File: src/rtl/fifo_tx_param.sv
`default_nettype none
// ============================================================================
//  Module      : fifo_tx_param
//  Description : Parametrised synchronous transmit FIFO for the SpaceWire TX
//                path. Buffers N-Char words between the host writer and the
//                TX encoder, with almost-full/almost-empty thresholds, sticky
//                overflow/underflow flags, synchronous flush and a selectable
//                standard or first-word-fall-through read port.
//  Revision    : 1.0  - initial release
// ============================================================================
module fifo_tx_param #(
    parameter int DWIDTH     = 9,
    parameter int AWIDTH     = 6,
    parameter int AFULL_LVL  = 56,
    parameter int AEMPTY_LVL = 4,
    parameter int FWFT       = 0
) (
    input  logic              clock,
    input  logic              reset,
    input  logic              wr_en,
    input  logic [DWIDTH-1:0] data_in,
    input  logic              rd_en,
    input  logic              flush,
    input  logic              clr_err,
    output logic [DWIDTH-1:0] data_out,
    output logic              write_tx,
    output logic              f_full,
    output logic              f_empty,
    output logic              f_afull,
    output logic              f_aempty,
    output logic [AWIDTH:0]   counter,
    output logic              overflow,
    output logic              underflow
);

    localparam int              c_DEPTH_N = 2 ** AWIDTH;
    localparam logic [AWIDTH:0] c_DEPTH   = (AWIDTH + 1)'(c_DEPTH_N);
    localparam logic [AWIDTH:0] c_AFULL   = (AWIDTH + 1)'(AFULL_LVL);
    localparam logic [AWIDTH:0] c_AEMPTY  = (AWIDTH + 1)'(AEMPTY_LVL);
    localparam logic [AWIDTH:0] c_CNT_ONE = (AWIDTH + 1)'(1);
    localparam logic [AWIDTH-1:0] c_PTR_ONE = AWIDTH'(1);

    // Storage is deliberately left without reset so it maps onto RAM.
    logic [DWIDTH-1:0] r_mem [c_DEPTH_N];

    logic [AWIDTH-1:0] r_wr_ptr;
    logic [AWIDTH-1:0] r_rd_ptr;
    logic [AWIDTH:0]   r_counter;
    logic              r_full;
    logic              r_empty;
    logic              r_afull;
    logic              r_aempty;
    logic              r_overflow;
    logic              r_underflow;

    logic              w_wa;
    logic              w_ra;
    logic              w_ov_set;
    logic              w_uv_set;
    logic [AWIDTH:0]   w_cnt_next;

    // Accept qualification: flush overrides both ports, and a full/empty FIFO
    // rejects the request regardless of activity on the other port.
    always_comb begin
        w_wa     = wr_en && !r_full  && !flush;
        w_ra     = rd_en && !r_empty && !flush;
        w_ov_set = wr_en &&  r_full  && !flush;
        w_uv_set = rd_en &&  r_empty && !flush;
    end

    // Next occupancy; every flag below is derived from this value so that the
    // registered flags always agree with the registered counter.
    always_comb begin
        w_cnt_next = r_counter;
        if (flush) begin
            w_cnt_next = '0;
        end else if (w_wa && !w_ra) begin
            w_cnt_next = r_counter + c_CNT_ONE;
        end else if (w_ra && !w_wa) begin
            w_cnt_next = r_counter - c_CNT_ONE;
        end
    end

    // Write port into the storage array.
    always_ff @(posedge clock) begin
        if (w_wa) begin
            r_mem[r_wr_ptr] <= data_in;
        end
    end

    // Pointers wrap naturally at DEPTH because they are exactly AWIDTH wide.
    always_ff @(posedge clock or negedge reset) begin
        if (!reset) begin
            r_wr_ptr <= '0;
            r_rd_ptr <= '0;
        end else if (flush) begin
            r_wr_ptr <= '0;
            r_rd_ptr <= '0;
        end else begin
            if (w_wa) begin
                r_wr_ptr <= r_wr_ptr + c_PTR_ONE;
            end
            if (w_ra) begin
                r_rd_ptr <= r_rd_ptr + c_PTR_ONE;
            end
        end
    end

    // Occupancy counter and status flags, all registered from the next count.
    always_ff @(posedge clock or negedge reset) begin
        if (!reset) begin
            r_counter <= '0;
            r_full    <= 1'b0;
            r_empty   <= 1'b1;
            r_afull   <= 1'b0;
            r_aempty  <= 1'b1;
        end else begin
            r_counter <= w_cnt_next;
            r_full    <= (w_cnt_next == c_DEPTH);
            r_empty   <= (w_cnt_next == '0);
            r_afull   <= (w_cnt_next >= c_AFULL);
            r_aempty  <= (w_cnt_next <= c_AEMPTY);
        end
    end

    // Sticky error flags; a new error in the clearing cycle keeps the flag set.
    always_ff @(posedge clock or negedge reset) begin
        if (!reset) begin
            r_overflow  <= 1'b0;
            r_underflow <= 1'b0;
        end else begin
            if (w_ov_set) begin
                r_overflow <= 1'b1;
            end else if (clr_err) begin
                r_overflow <= 1'b0;
            end
            if (w_uv_set) begin
                r_underflow <= 1'b1;
            end else if (clr_err) begin
                r_underflow <= 1'b0;
            end
        end
    end

    generate
        if (FWFT == 0) begin : g_std_read
            logic [DWIDTH-1:0] r_data_out;
            logic              r_write_tx;

            // Registered read: the word appears one cycle after the pop,
            // flagged by a single-cycle write_tx pulse; data holds otherwise.
            always_ff @(posedge clock or negedge reset) begin
                if (!reset) begin
                    r_data_out <= '0;
                    r_write_tx <= 1'b0;
                end else begin
                    r_write_tx <= w_ra;
                    if (w_ra) begin
                        r_data_out <= r_mem[r_rd_ptr];
                    end
                end
            end

            assign data_out = r_data_out;
            assign write_tx = r_write_tx;
        end else begin : g_fwft_read
            // Head of queue is presented directly; it is forced to zero while
            // empty so the port reads as zero after reset or flush instead of
            // exposing stale or uninitialised storage.
            assign data_out = r_empty ? '0 : r_mem[r_rd_ptr];
            assign write_tx = !r_empty;
        end
    endgenerate

    assign f_full    = r_full;
    assign f_empty   = r_empty;
    assign f_afull   = r_afull;
    assign f_aempty  = r_aempty;
    assign counter   = r_counter;
    assign overflow  = r_overflow;
    assign underflow = r_underflow;

endmodule
`default_nettype wire
File: config.mk
export PLATFORM = asap7
export DESIGN_NAME = fifo_tx_param
export DESIGN_NICKNAME = d
export VERILOG_FILES = /design/src/rtl/fifo_tx_param.sv
export SDC_FILE = /design/constraint.sdc
export NUM_CORES = 1
export LEC_CHECK = 0
export BUFFER_PORTS_ARGS = -buffer_cell BUFx4_ASAP7_75t_R
export CAP_MARGIN = 15
export CORE_ASPECT_RATIO = 0.5
export CORE_UTILIZATION = 35
export CORNER = BC
export CTS_CLUSTER_SIZE = 8
export DETAILED_ROUTE_END_ITERATION = 10
export HOLD_SLACK_MARGIN = 5.0
export PLACE_DENSITY = 0.57
export SYNTH_ARGS = -nofsm -noshare
export SYNTH_HDL_FRONTEND = slang
export SYNTH_SLANG_ARGS = --single-unit
File: constraint.sdc
# times in ps, capacitances in fF
create_clock -name clock -period 700 [get_ports clock]
set_input_delay 140 -clock clock [delete_from_list [all_inputs] [get_ports clock]]
set_output_delay 140 -clock clock [all_outputs]
set_load 10 [all_outputs]
# Yosys cells after proc, flatten, opt, wreduce, memory -nomap -nowiden

Memory sizes are Yosys's and may differ from the RTL's. A register that Yosys moved wholly into a read port is not among the register bits.
Index checks and enable logic that the tools add are counted.

Bits in registers: 26
Memory bits (writable): 576
Input bits: 15
Output and inout bits: 23
Word-level logic and storage cells: 51
Memories kept: 1

$add $sub $neg: 4
$lt $le $gt $ge: 2
Eq/ne operators: 1
Mux-type cells: 12
Reductions and logical operators: 21

Memory list:

| memory | depth | bits a word | rd ports | clocked after memory_dff | wr ports | line | source |
|---|---|---|---|---|---|---|---|
| r_mem  | 64    | 9           | 1        | 1                        | 1        | 44   | `logic [DWIDTH-1:0] r_mem [c_DEPTH_N];` |

Operator list:

| kind                                                                                 | number |
|---|---|
| 6-bit 2-to-1 mux                                                                     | 4 |
| 7-bit 2-to-1 mux                                                                     | 3 |
| 6-bit by 1-bit adder with 6-bit output (second input constant)                       | 2 |
| 1-bit logical AND                                                                    | 10 |
| 2-bit nonzero test                                                                   | 4 |
| 7-bit by 1-bit adder with 7-bit output (second input constant)                       | 1 |
| 7-bit == test (second input constant)                                                | 1 |
| 7-bit by 6-bit greater-or-equal comparator with 1-bit output (second input constant) | 1 |
| 7-bit by 3-bit less-or-equal comparator with 1-bit output (second input constant)    | 1 |
| 7-bit logical NOT                                                                    | 1 |
| 7-bit by 1-bit subtractor with 7-bit output (second input constant)                  | 1 |
| 1-bit logical NOT                                                                    | 6 |
| 1-bit 2-to-1 mux                                                                     | 5 |

# Logic depth before layout (Yosys ltp)

Gate-level depths: netlist of run 1.

Depth in word-level cells: 9
Mapped depth: 11
Gate-level depth less buffers: 7

# Worst setup path before layout of run 1

OpenSTA, ideal clock, no wires.

Path kind: input -> register
From: input port flush
To: memory r_mem[14][7]
Setup time: 15.1 ps
Arrival: 315.2 ps
Data required time: 684.9 ps
Setup slack: 369.8 ps
Cell stages on the path: 10
Buffers on the path: 4
Cells stage by stage: BUFx6f > INVx4 > AND4x1 > BUFx6f > AND3x1 > BUFx6f > NAND2x1 > BUFx3 > NAND2x1 > OA21x2

Cells in the longest elaborated chain, start to end: 4

Ends and longest elaborated chain:

| what                                   | line | source |
|---|---|---|
| start, declared                        | 23   | `input logic flush,` |
| 1-bit logical NOT                      | 65   | `w_wa = wr_en && !r_full && !flush;` |
| 1-bit logical AND                      | 65   |  |
| 1-bit 2-to-1 mux                       | 86   | `if (w_wa) begin` |
| 1-bit 2-to-1 mux (not written as such) | 87   | `r_mem[r_wr_ptr] <= data_in;` |
| end, declared                          | 44   |  |

No other way between the ends.

==> results of run 1 <==
==> per-stage QoR <==
stage               worst slack, ps  power [mW]
detailed placement              278        1.99
CTS                             279        4.29
finish                          206        4.28
global placement                279        1.99
global route                    217        4.37
floorplan                       370        1.90
==> sequential cells by signal, indices dropped and copies added, names as in the netlist, 6 cells and up <==
signal,flops
r_wr_ptr,6
counter,7
r_mem,576
data_out,9
r_rd_ptr,6
==> kinds of logic (layout without fill, tap and decap cells) <==
group                     Yosys count  after routing
AOI/OAI and AO/OA                1032           1032
xor gates and xnor gates           11             11
buffers and inverters             348            228
DFF                               611            611
other                               1             35
and+or+nand+nor                   972            972
==> cell type report <==
type                       instances  area (um^2)  share of cell area (%)
multi-input combinational       2015          201                    45.6
sequential                       611          181                    41.2
clock buffer                     104         40.1                    9.11
tap                              221         6.44                    1.47
timing repair buffer              54         6.08                    1.38
inverter                          68         3.06                   0.696
tie                               35         1.53                   0.348
clock inverter                     2        0.758                   0.172
==> power by group through the flow <==
stage / Combinational, mW / Clock, mW / Sequential, mW
4_1_cts: 0.495 / 2.34 / 1.46
2_1_floorplan: 0.425 / 0 / 1.48
5_1_grt: 0.515 / 2.39 / 1.46
6_report: 0.497 / 2.33 / 1.46
3_5_place_dp: 0.494 / 0 / 1.49
3_3_place_gp: 0.493 / 0 / 1.49
==> metal layers <==
layer	track usage, %	vias to the layer above
M5	1.30	2
M2	22.7	15400
M1	-	10000
M7	0	-
M4	2.85	175
M3	17.0	1489
M6	0	0
==> synth_stat cells, types with 4 or more instances <==
master       count  area [um^2]
AO21x1         689         60.3
NOR2x1         577         50.5
DFFHQNx1       576          168
BUFx2          255         18.6
AND2x2         152         13.3
OA211x2         73         8.51
AO221x1         68         9.91
AND3x1          67         5.86
INVx1           66         2.89
OR2x2           56         4.90
DFFASRHQNx1     35         13.3
AOI221x1        33         6.74
AOI22x1         33         4.81
AOI21x1         29         3.38
OR4x1           29         2.96
AND4x1          28         2.86
NAND2x1         26         2.27
AO31x2          20         4.67
AND2x4          18         2.62
AO222x2         16         2.80
OAI22x1         16         2.33
AO32x1          14         1.63
BUFx3           14         1.22
OA21x2          12         1.22
OA31x2          12         2.62
OR3x1           11        0.962
XNOR2x2         11         1.76
AOI211x1         9         1.57
BUFx6f           8         1.17
OAI21x1          4        0.467
==> how the worst min path moves through the flow <==
stage                       from      endpoint  slack [ps]  depth (start not counted)
floorplan           r_mem[14][0]  r_mem[14][0]          44                          2
global placement    r_mem[14][3]  r_mem[14][3]          45                          2
detailed placement  r_mem[14][3]  r_mem[14][3]          44                          2
CTS                 r_mem[14][3]  r_mem[14][3]          45                          2
global route        r_mem[14][3]  r_mem[14][3]          46                          2
finish              r_mem[14][3]  r_mem[14][3]          45                          2
==> tightest hold or removal path, delay by kind of cell (launching register included) <==
family | cells | cell delay [ps]
DFF | 1 | 38
AOI/OAI and AO/OA | 1 | 11
and+or+nand+nor | 1 | 7
==> impl_metrics.csv, run 1 <==
group,metric,value,unit
run_status,status,"completed",
route,vias,27100,
clock_tree,cts_root_buf,"BUFx16f",
route,wl_per_cell,3.23,um
place,dp_hpwl,5.86,mm
finish,num_antenna_cells,0,
die,die_x,50.2,um
clock_tree,clk_pin_slew,9,ps
power_and_ir_drop,p_sw_share,22.8,%
synth,synth_cell_types,40,
worst_setup_path,critPathRequiredTime,763,ps
power_and_ir_drop,combPwrFrac,11.6,%
route,topRoutingLayerUsed,"M6",
route,dr_wl_m4,1.00,mm
clock_tree,cts_setup_buffers,0,
finish,drive_gt1_share,18.7,%
finish,final_cell_area,440,um^2
grt,grt_pass1_wl,14.5,mm
place,place_area,399,um^2
clock_tree,cts_tree,"built",
power_and_ir_drop,clockPowerShare,54.3,%
finish,fin_cells,3110,
power_and_ir_drop,ir_worst_vdd,2.89,mV
worst_setup_path,start_kind,"flop",
route,wl_m3,4.48,mm
synth,ys.flop_type,"DFFHQNx1",
synth,synth_compound_gate_area_share,27.4,%
synth,synth.cell_area,407,um^2
worst_setup_path,worstPathArrival,557,ps
synth,seq_area_frac_synth,44.6,%
synth,synth_cells,2975,
power_and_ir_drop,p_leak,297,nW
place,port_buffers,37,
synth,ys_seq_elements,611,
flow_run,drv_cap,0,
worst_setup_path,path_cells,"BUFx6f, NAND2x1, AOI211x1, OR4x1, AO32x1, AO31x2",
clock_tree,cts_buffers,86,
sta,max_freq,2020,MHz
synth,synth_warnings,1,
finish,final_common_cell,"AO21x1",
clock_tree,htree_levels,3,
route,routed_wl,10.0,mm
grt,grt_start_max_net_pins,123,
die,io_pins,38,
die,start_util,35.5,%
sta,hold_ws,45.4,ps
sta,maxSlewHeadroom,11.5,%
sta,tns,0,ps
place,dp_cells,3003,
worst_setup_path,critPathSlowestCell,"NAND2x1",
route,viasPerCell,8.72,
die,die_y,26.1,um
synth,synth_xor_area_share,0.434,%
synth,yosys.area_share.simple,21.5,%
worst_setup_path,cp_num_buf_inv,1,
route,drt_iter0_drc,615,
finish,final_nets,2886,
finish,final_core_util,38.4,%
power_and_ir_drop,power.net_switching,975,uW
worst_setup_path,rr_worst_depth,6,
route,first_pass_iters,4,
route,drc,0,
worst_setup_path,r2r-end,"data_out[8]",
worst_setup_path,cp.depth,6,
die,dieArea,1310,um^2
sta,rsz0062_at_grt,"no",
finish,nFillCells,4984,
worst_setup_path,cp-end-kind,"flop",
worst_setup_path,r2r_slack,206,ps
grt,grt-ovfl-total,0,
power_and_ir_drop,p_int,3.31,mW
worst_setup_path,endpoint,"data_out[8]",
sta,setup_viol,0,
synth,synthArstFlopShare,5.73,%
die,core.rowCount,88,
finish,syn_to_final_growth,8.15,%
sta,hold_viol,0,
clock_tree,cts_resized,0,
synth,synth_comb_area_leader,"compound AO/OA/AOI/OAI gates",
power_and_ir_drop,power.density,9740,nW/um^2
synth,syn_avg_cell_area,0.137,um^2
grt,grt_usage,8.99,%
clock_tree,cts_hold_buffers,0,
worst_setup_path,path_class,"reg -> reg",
worst_setup_path,critPathTopFamily,"simple AND/OR/NAND/NOR gates",
die,coreArea,1140,um^2
sta,worst_pin_slew,283,ps
place,place.gp.congestion,0.558,
power_and_ir_drop,power_frac_seq,34.1,%
finish,mostFrequentLayoutCells,"AO21x1, NOR2x1, DFFHQNx1, AND2x2, BUFx24",
worst_setup_path,slowest_delay,112,ps
worst_setup_path,cp_max_fo,105,
route,drt-m2-wl,4.38,mm
clock_tree,insertion_delay,75,ps
clock_tree,cts_max_path_buffers,3,
sta,fin_crit,494,ps
min_path,hold_class,"reg -> reg",
worst_setup_path,crit_start,"r_rd_ptr[0]",
worst_setup_path,r2r-start,"r_rd_ptr[0]",
sta,skew,9.20,ps
synth,synthAdderAreaFrac,0,%
route,ant_nets,0,
sta,slew_violations,0,
clock_tree,cts.sinks,611,
sta,min_period_over_period,70.6,%
grt,grt_pass1_vias,23400,
Note: power is estimated with default switching activity, not from simulation.
==> run 2: changes to the inputs <==
Settings changed: PLACE_DENSITY 0.57 to 0.59.
Clock period 700 ps to 430 ps, I/O delays scaled along.
==> run 2 against run 1 <==
Effect of this change:
- global-route usage shrank 0.17 points
- clock-buffer cell count shrank 4
- maximum frequency grew 39%
- critical endpoint is now data_out[0]
- routed wire length shrank 2.3%
- non-clock buffer count grew 8
- critical path type unchanged
- sequential power grew 62%
- first-iteration DRC count grew 8.1%
- via count grew 0.83%
- total power grew 61%
- cell area shrank 0.11%
==> impl_metrics.csv, run 2 (synthesized netlist as in run 1, its figures left out) <==
group,metric,value,unit
run_status,status,"completed",
worst_setup_path,critPathSlowestCell,"DFFASRHQNx1",
clock_tree,cts_max_path_buffers,3,
route,first_pass_iters,4,
worst_setup_path,critPathRequiredTime,488,ps
worst_setup_path,slowest_delay,65,ps
sta,fin_crit,356,ps
clock_tree,insertion_delay,73,ps
power_and_ir_drop,power_frac_seq,34.3,%
power_and_ir_drop,power.density,15700,nW/um^2
worst_setup_path,critPathTopFamily,"compound AO/OA/AOI/OAI gates",
worst_setup_path,worstPathArrival,413,ps
place,place.gp.congestion,0.555,
place,place_area,399,um^2
power_and_ir_drop,power.net_switching,1.59,mW
die,dieArea,1310,um^2
sta,tns,0,ps
clock_tree,cts.sinks,611,
worst_setup_path,start_kind,"flop",
sta,max_freq,2810,MHz
route,drt_iter0_drc,665,
finish,largest_register_ffs,576,
finish,final_core_util,38.4,%
power_and_ir_drop,p_leak,296,nW
worst_setup_path,path_cells,"BUFx6f, AND2x2, AO21x1, AO222x2, AOI22x1, AO221x1, OA211x2",
sta,rsz0062_at_grt,"no",
clock_tree,cts_buffers,86,
die,die_y,26.1,um
worst_setup_path,cp_num_buf_inv,1,
place,port_buffers,37,
power_and_ir_drop,p_int,5.32,mW
clock_tree,cts_resized,0,
grt,grt_usage,8.82,%
place,dp_cells,3012,
power_and_ir_drop,p_sw_share,23.0,%
worst_setup_path,cp-end-kind,"flop",
finish,final_common_cell,"AO21x1",
clock_tree,clk_pin_slew,9,ps
sta,skew,7.74,ps
sta,slew_violations,0,
clock_tree,cts_root_buf,"BUFx16f",
clock_tree,cts_tree,"built",
sta,maxSlewHeadroom,28.8,%
route,ant_nets,0,
power_and_ir_drop,clockPowerShare,53.9,%
route,drc,0,
grt,grt_pass1_vias,23400,
grt,grt_start_max_net_pins,114,
sta,min_period_over_period,82.7,%
die,core.rowCount,88,
power_and_ir_drop,power,6.91,mW
clock_tree,cts_setup_buffers,0,
route,wl_per_cell,3.15,um
die,coreArea,1140,um^2
finish,drive_gt1_share,18.8,%
die,die_x,50.2,um
sta,hold_ws,25.9,ps
sta,setup_slack,74.3,ps
place,dp_hpwl,5.75,mm
finish,num_antenna_cells,0,
route,vias,27300,
worst_setup_path,cp_max_fo,113,
worst_setup_path,path_class,"reg -> reg",
finish,regMostFlops,"r_mem",
finish,final_cell_area,439,um^2
power_and_ir_drop,combPwrFrac,11.8,%
clock_tree,cts_hold_buffers,0,
flow_run,drv_cap,0,
route,viasPerCell,8.78,
die,start_util,35.5,%
place,dpl_worst_slack,54.9,ps
min_path,hold_class,"in -> async",
finish,mostFrequentLayoutCells,"AO21x1, NOR2x1, DFFHQNx1, AND2x2, BUFx24",
sta,worst_pin_slew,228,ps
route,routed_wl,9.80,mm
sta,setup_viol,0,
finish,fin_cells,3115,
grt,grt_pass1_wl,14.3,mm
die,io_pins,38,
power_and_ir_drop,ir_worst_vdd,5.61,mV
finish,syn_to_final_growth,8.04,%
grt,grt-ovfl-total,0,
sta,hold_viol,0,
finish,final_nets,2894,
clock_tree,htree_levels,3,
[run 2: per-layer routing]
layer | vias up | GRT usage (%) | wire, um
M1 | 10000 | - | -
M2 | 15600 | 22.5 | 4280
M3 | 1549 | 16.6 | 4420
M4 | 191 | 2.46 | 911
M5 | 0 | 1.38 | 189
M6 | 0 | 0 | 0
M7 | - | 0 | 0
[run 2: final timing paths]
kind | start | endpoint | slack, ps | depth (start not counted)
worst max-delay path | r_rd_ptr[1] | data_out[0] | 74 | 7
max in group asynchronous | reset | f_empty | 365 | 1
worst min register to register | r_mem[14][8] | r_mem[14][8] | 45 | 2
min in group clock | clr_err | underflow | 37 | 3
worst min-delay path | reset | counter[6] | 26 | 1
worst max register to register | r_rd_ptr[1] | data_out[0] | 74 | 7
[run 2: cell type report]
cell class,count,area [um^2]
clock buffers,100,39.0
clock inverters,3,0.904
fillers,5034,705
inverters,68,3.06
multi-input cells,2015,201
flip-flops and latches,611,181
well taps,221,6.44
tie cells,35,1.53
repair buffers,62,6.49
[run 2: power groups by stage]
stage	Sequential [mW]	Combinational [mW]	Clock, mW
floorplan	2.40	0.692	0
finish	2.37	0.819	3.72
CTS	2.37	0.818	3.74
global route	2.37	0.847	3.83
detailed placement	2.42	0.815	0
global placement	2.42	0.811	0
==> run 3: changes to the inputs <==
Clock period 430 ps to 297 ps, I/O delays scaled along.
==> run 3 against run 2 <==
Effect of this change:
- global-route usage is 0.26 points higher
- register-to-register slack got worse by 68 ps
- critical path depth up 1
- die area is the same
- clock skew grew 0.11 ps
- critical path type unchanged
- sequential cell count unchanged
- routed wire length grew 3.5%
==> impl_metrics.csv, run 3 (synthesized netlist as in run 1, its figures left out) <==
group,metric,value,unit
run_status,status,"completed",
worst_setup_path,critPathTopFamily,"compound AO/OA/AOI/OAI gates",
power_and_ir_drop,ir_worst_vdd,9.02,mV
worst_setup_path,worstPathArrival,345,ps
die,coreArea,1140,um^2
grt,grt_start_max_net_pins,65,
power_and_ir_drop,p_leak,302,nW
finish,drive_gt1_share,20.3,%
finish,final_nets,2948,
power_and_ir_drop,power,9.99,mW
power_and_ir_drop,power.density,22500,nW/um^2
flow_run,drv_cap,0,
place,dp_hpwl,6.26,mm
die,die_x,50.2,um
route,first_pass_iters,5,
clock_tree,clk_pin_slew,9,ps
sta,fin_crit,291,ps
sta,setup_viol,0,
finish,final_common_cell,"AO21x1",
clock_tree,cts.sinks,611,
grt,grt-ovfl-total,0,
sta,skew,7.85,ps
power_and_ir_drop,power.net_switching,2.28,mW
worst_setup_path,slowest_delay,45,ps
finish,fin_cells,3168,
finish,syn_to_final_growth,9.13,%
worst_setup_path,cp_max_fo,37,
worst_setup_path,start_kind,"flop",
power_and_ir_drop,p_int,7.71,mW
route,vias,27600,
route,ant_nets,0,
die,io_pins,38,
worst_setup_path,cp-end-kind,"flop",
sta,maxSlewHeadroom,52.1,%
sta,slew_violations,0,
worst_setup_path,path_cells,"BUFx6f, INVx3, BUFx3, AO21x1, AO222x2, AOI22x1, AO221x1, OA211x2",
die,die_y,26.1,um
grt,grt_usage,9.07,%
die,core.rowCount,88,
min_path,hold_class,"in -> reg",
route,drc,0,
power_and_ir_drop,power_frac_seq,34.3,%
route,routed_wl,10.1,mm
place,dp_cells,3061,
worst_setup_path,critPathRequiredTime,351,ps
clock_tree,insertion_delay,72,ps
finish,regMostFlops,"r_mem",
grt,grt_pass1_vias,23400,
clock_tree,htree_levels,3,
clock_tree,cts_max_path_buffers,3,
power_and_ir_drop,p_sw_share,22.8,%
route,drt_iter0_drc,659,
worst_setup_path,path_class,"reg -> reg",
worst_setup_path,cp_num_buf_inv,3,
power_and_ir_drop,combPwrFrac,12.3,%
finish,largest_register_ffs,576,
finish,mostFrequentLayoutCells,"AO21x1, NOR2x1, DFFHQNx1, AND2x2, BUFx24",
route,viasPerCell,8.71,
sta,hold_viol,0,
clock_tree,cts_buffers,86,
grt,grt_pass1_wl,14.6,mm
place,port_buffers,37,
power_and_ir_drop,clockPowerShare,53.4,%
sta,max_freq,3440,MHz
clock_tree,cts_hold_buffers,5,
clock_tree,cts_root_buf,"BUFx16f",
place,place_area,404,um^2
sta,min_period_over_period,97.9,%
route,wl_per_cell,3.20,um
clock_tree,cts_tree,"built",
clock_tree,cts_resized,0,
worst_setup_path,critPathSlowestCell,"DFFASRHQNx1",
place,place.gp.congestion,0.574,
sta,tns,0,ps
sta,worst_pin_slew,153,ps
finish,final_cell_area,444,um^2
finish,num_antenna_cells,0,
die,dieArea,1310,um^2
sta,rsz0062_at_grt,"no",
clock_tree,cts_setup_buffers,0,
die,start_util,35.5,%
finish,nFillCells,5012,
-- run 3: cell count changes in the layout (fill, tap and decap cells not counted) --
| cell | delta |
|---|---|
| BUFx3 | +40 |
| BUFx2 | +7 |
| BUFx6f | +9 |
| CKINVDCx12 | -2 |
| INVx8 | -1 |
-- run 3: final cells by class --
cell class	instances	area, um^2	share of cell area [%]
Clock buffer	102	39.2	8.83
Inverter	68	3.06	0.690
Multi-Input combinational cell	2015	201	45.2
Sequential cell	611	181	40.8
Tap cell	221	6.44	1.45
Tie cell	35	1.53	0.345
Timing Repair Buffer	116	11.7	2.63
-- run 3: worst paths after layout --
path                       slack [ps]          from            to  depth (start not counted)
min reg2reg                        45  r_mem[14][3]  r_mem[14][3]                          2
min                                17         wr_en      overflow                          2
max reg2reg                         6   r_rd_ptr[1]   data_out[2]                          8
max in group asynchronous         226         reset       f_afull                          4
min in group asynchronous          23         reset    counter[2]                          3
max                                 6   r_rd_ptr[1]   data_out[2]                          8
-- run 3: metal layers --
layer  routed length [um]  track usage, %
M4                   1090            2.92
M6                      0               0
M5                    175            1.24
M3                   4480            16.8
M7                      0               0
M2                   4400            23.4
-- run 3: worst reg2reg max path: cells and delay by family, from the launching register on --
family                 cells  stage delay, ps
AOI/OAI and AO/OA          5             161
buffers and inverters      3              68
DFF                        1              45
-- run 3: power groups by stage --
stage | clock network, mW | logic (mW) | registers (mW)
after floorplan | 0 | 1.00 | 3.48
after global placement | 0 | 1.22 | 3.51
after detailed placement | 0 | 1.22 | 3.51
after CTS | 5.36 | 1.22 | 3.43
after global routing | 5.50 | 1.27 | 3.43
final | 5.34 | 1.23 | 3.43
-- run 3: through the flow --
stage	util (%)	hold slack, ps	setup slack, ps
2_1_floorplan	-	33.6	47.4
5_1_grt	38.8	12.1	7.07
6_report	38.8	17.1	6.34
3_5_place_dp	35.3	44.5	24.5
4_1_cts	38.8	6.57	20.2
3_3_place_gp	35.3	44.5	20.9
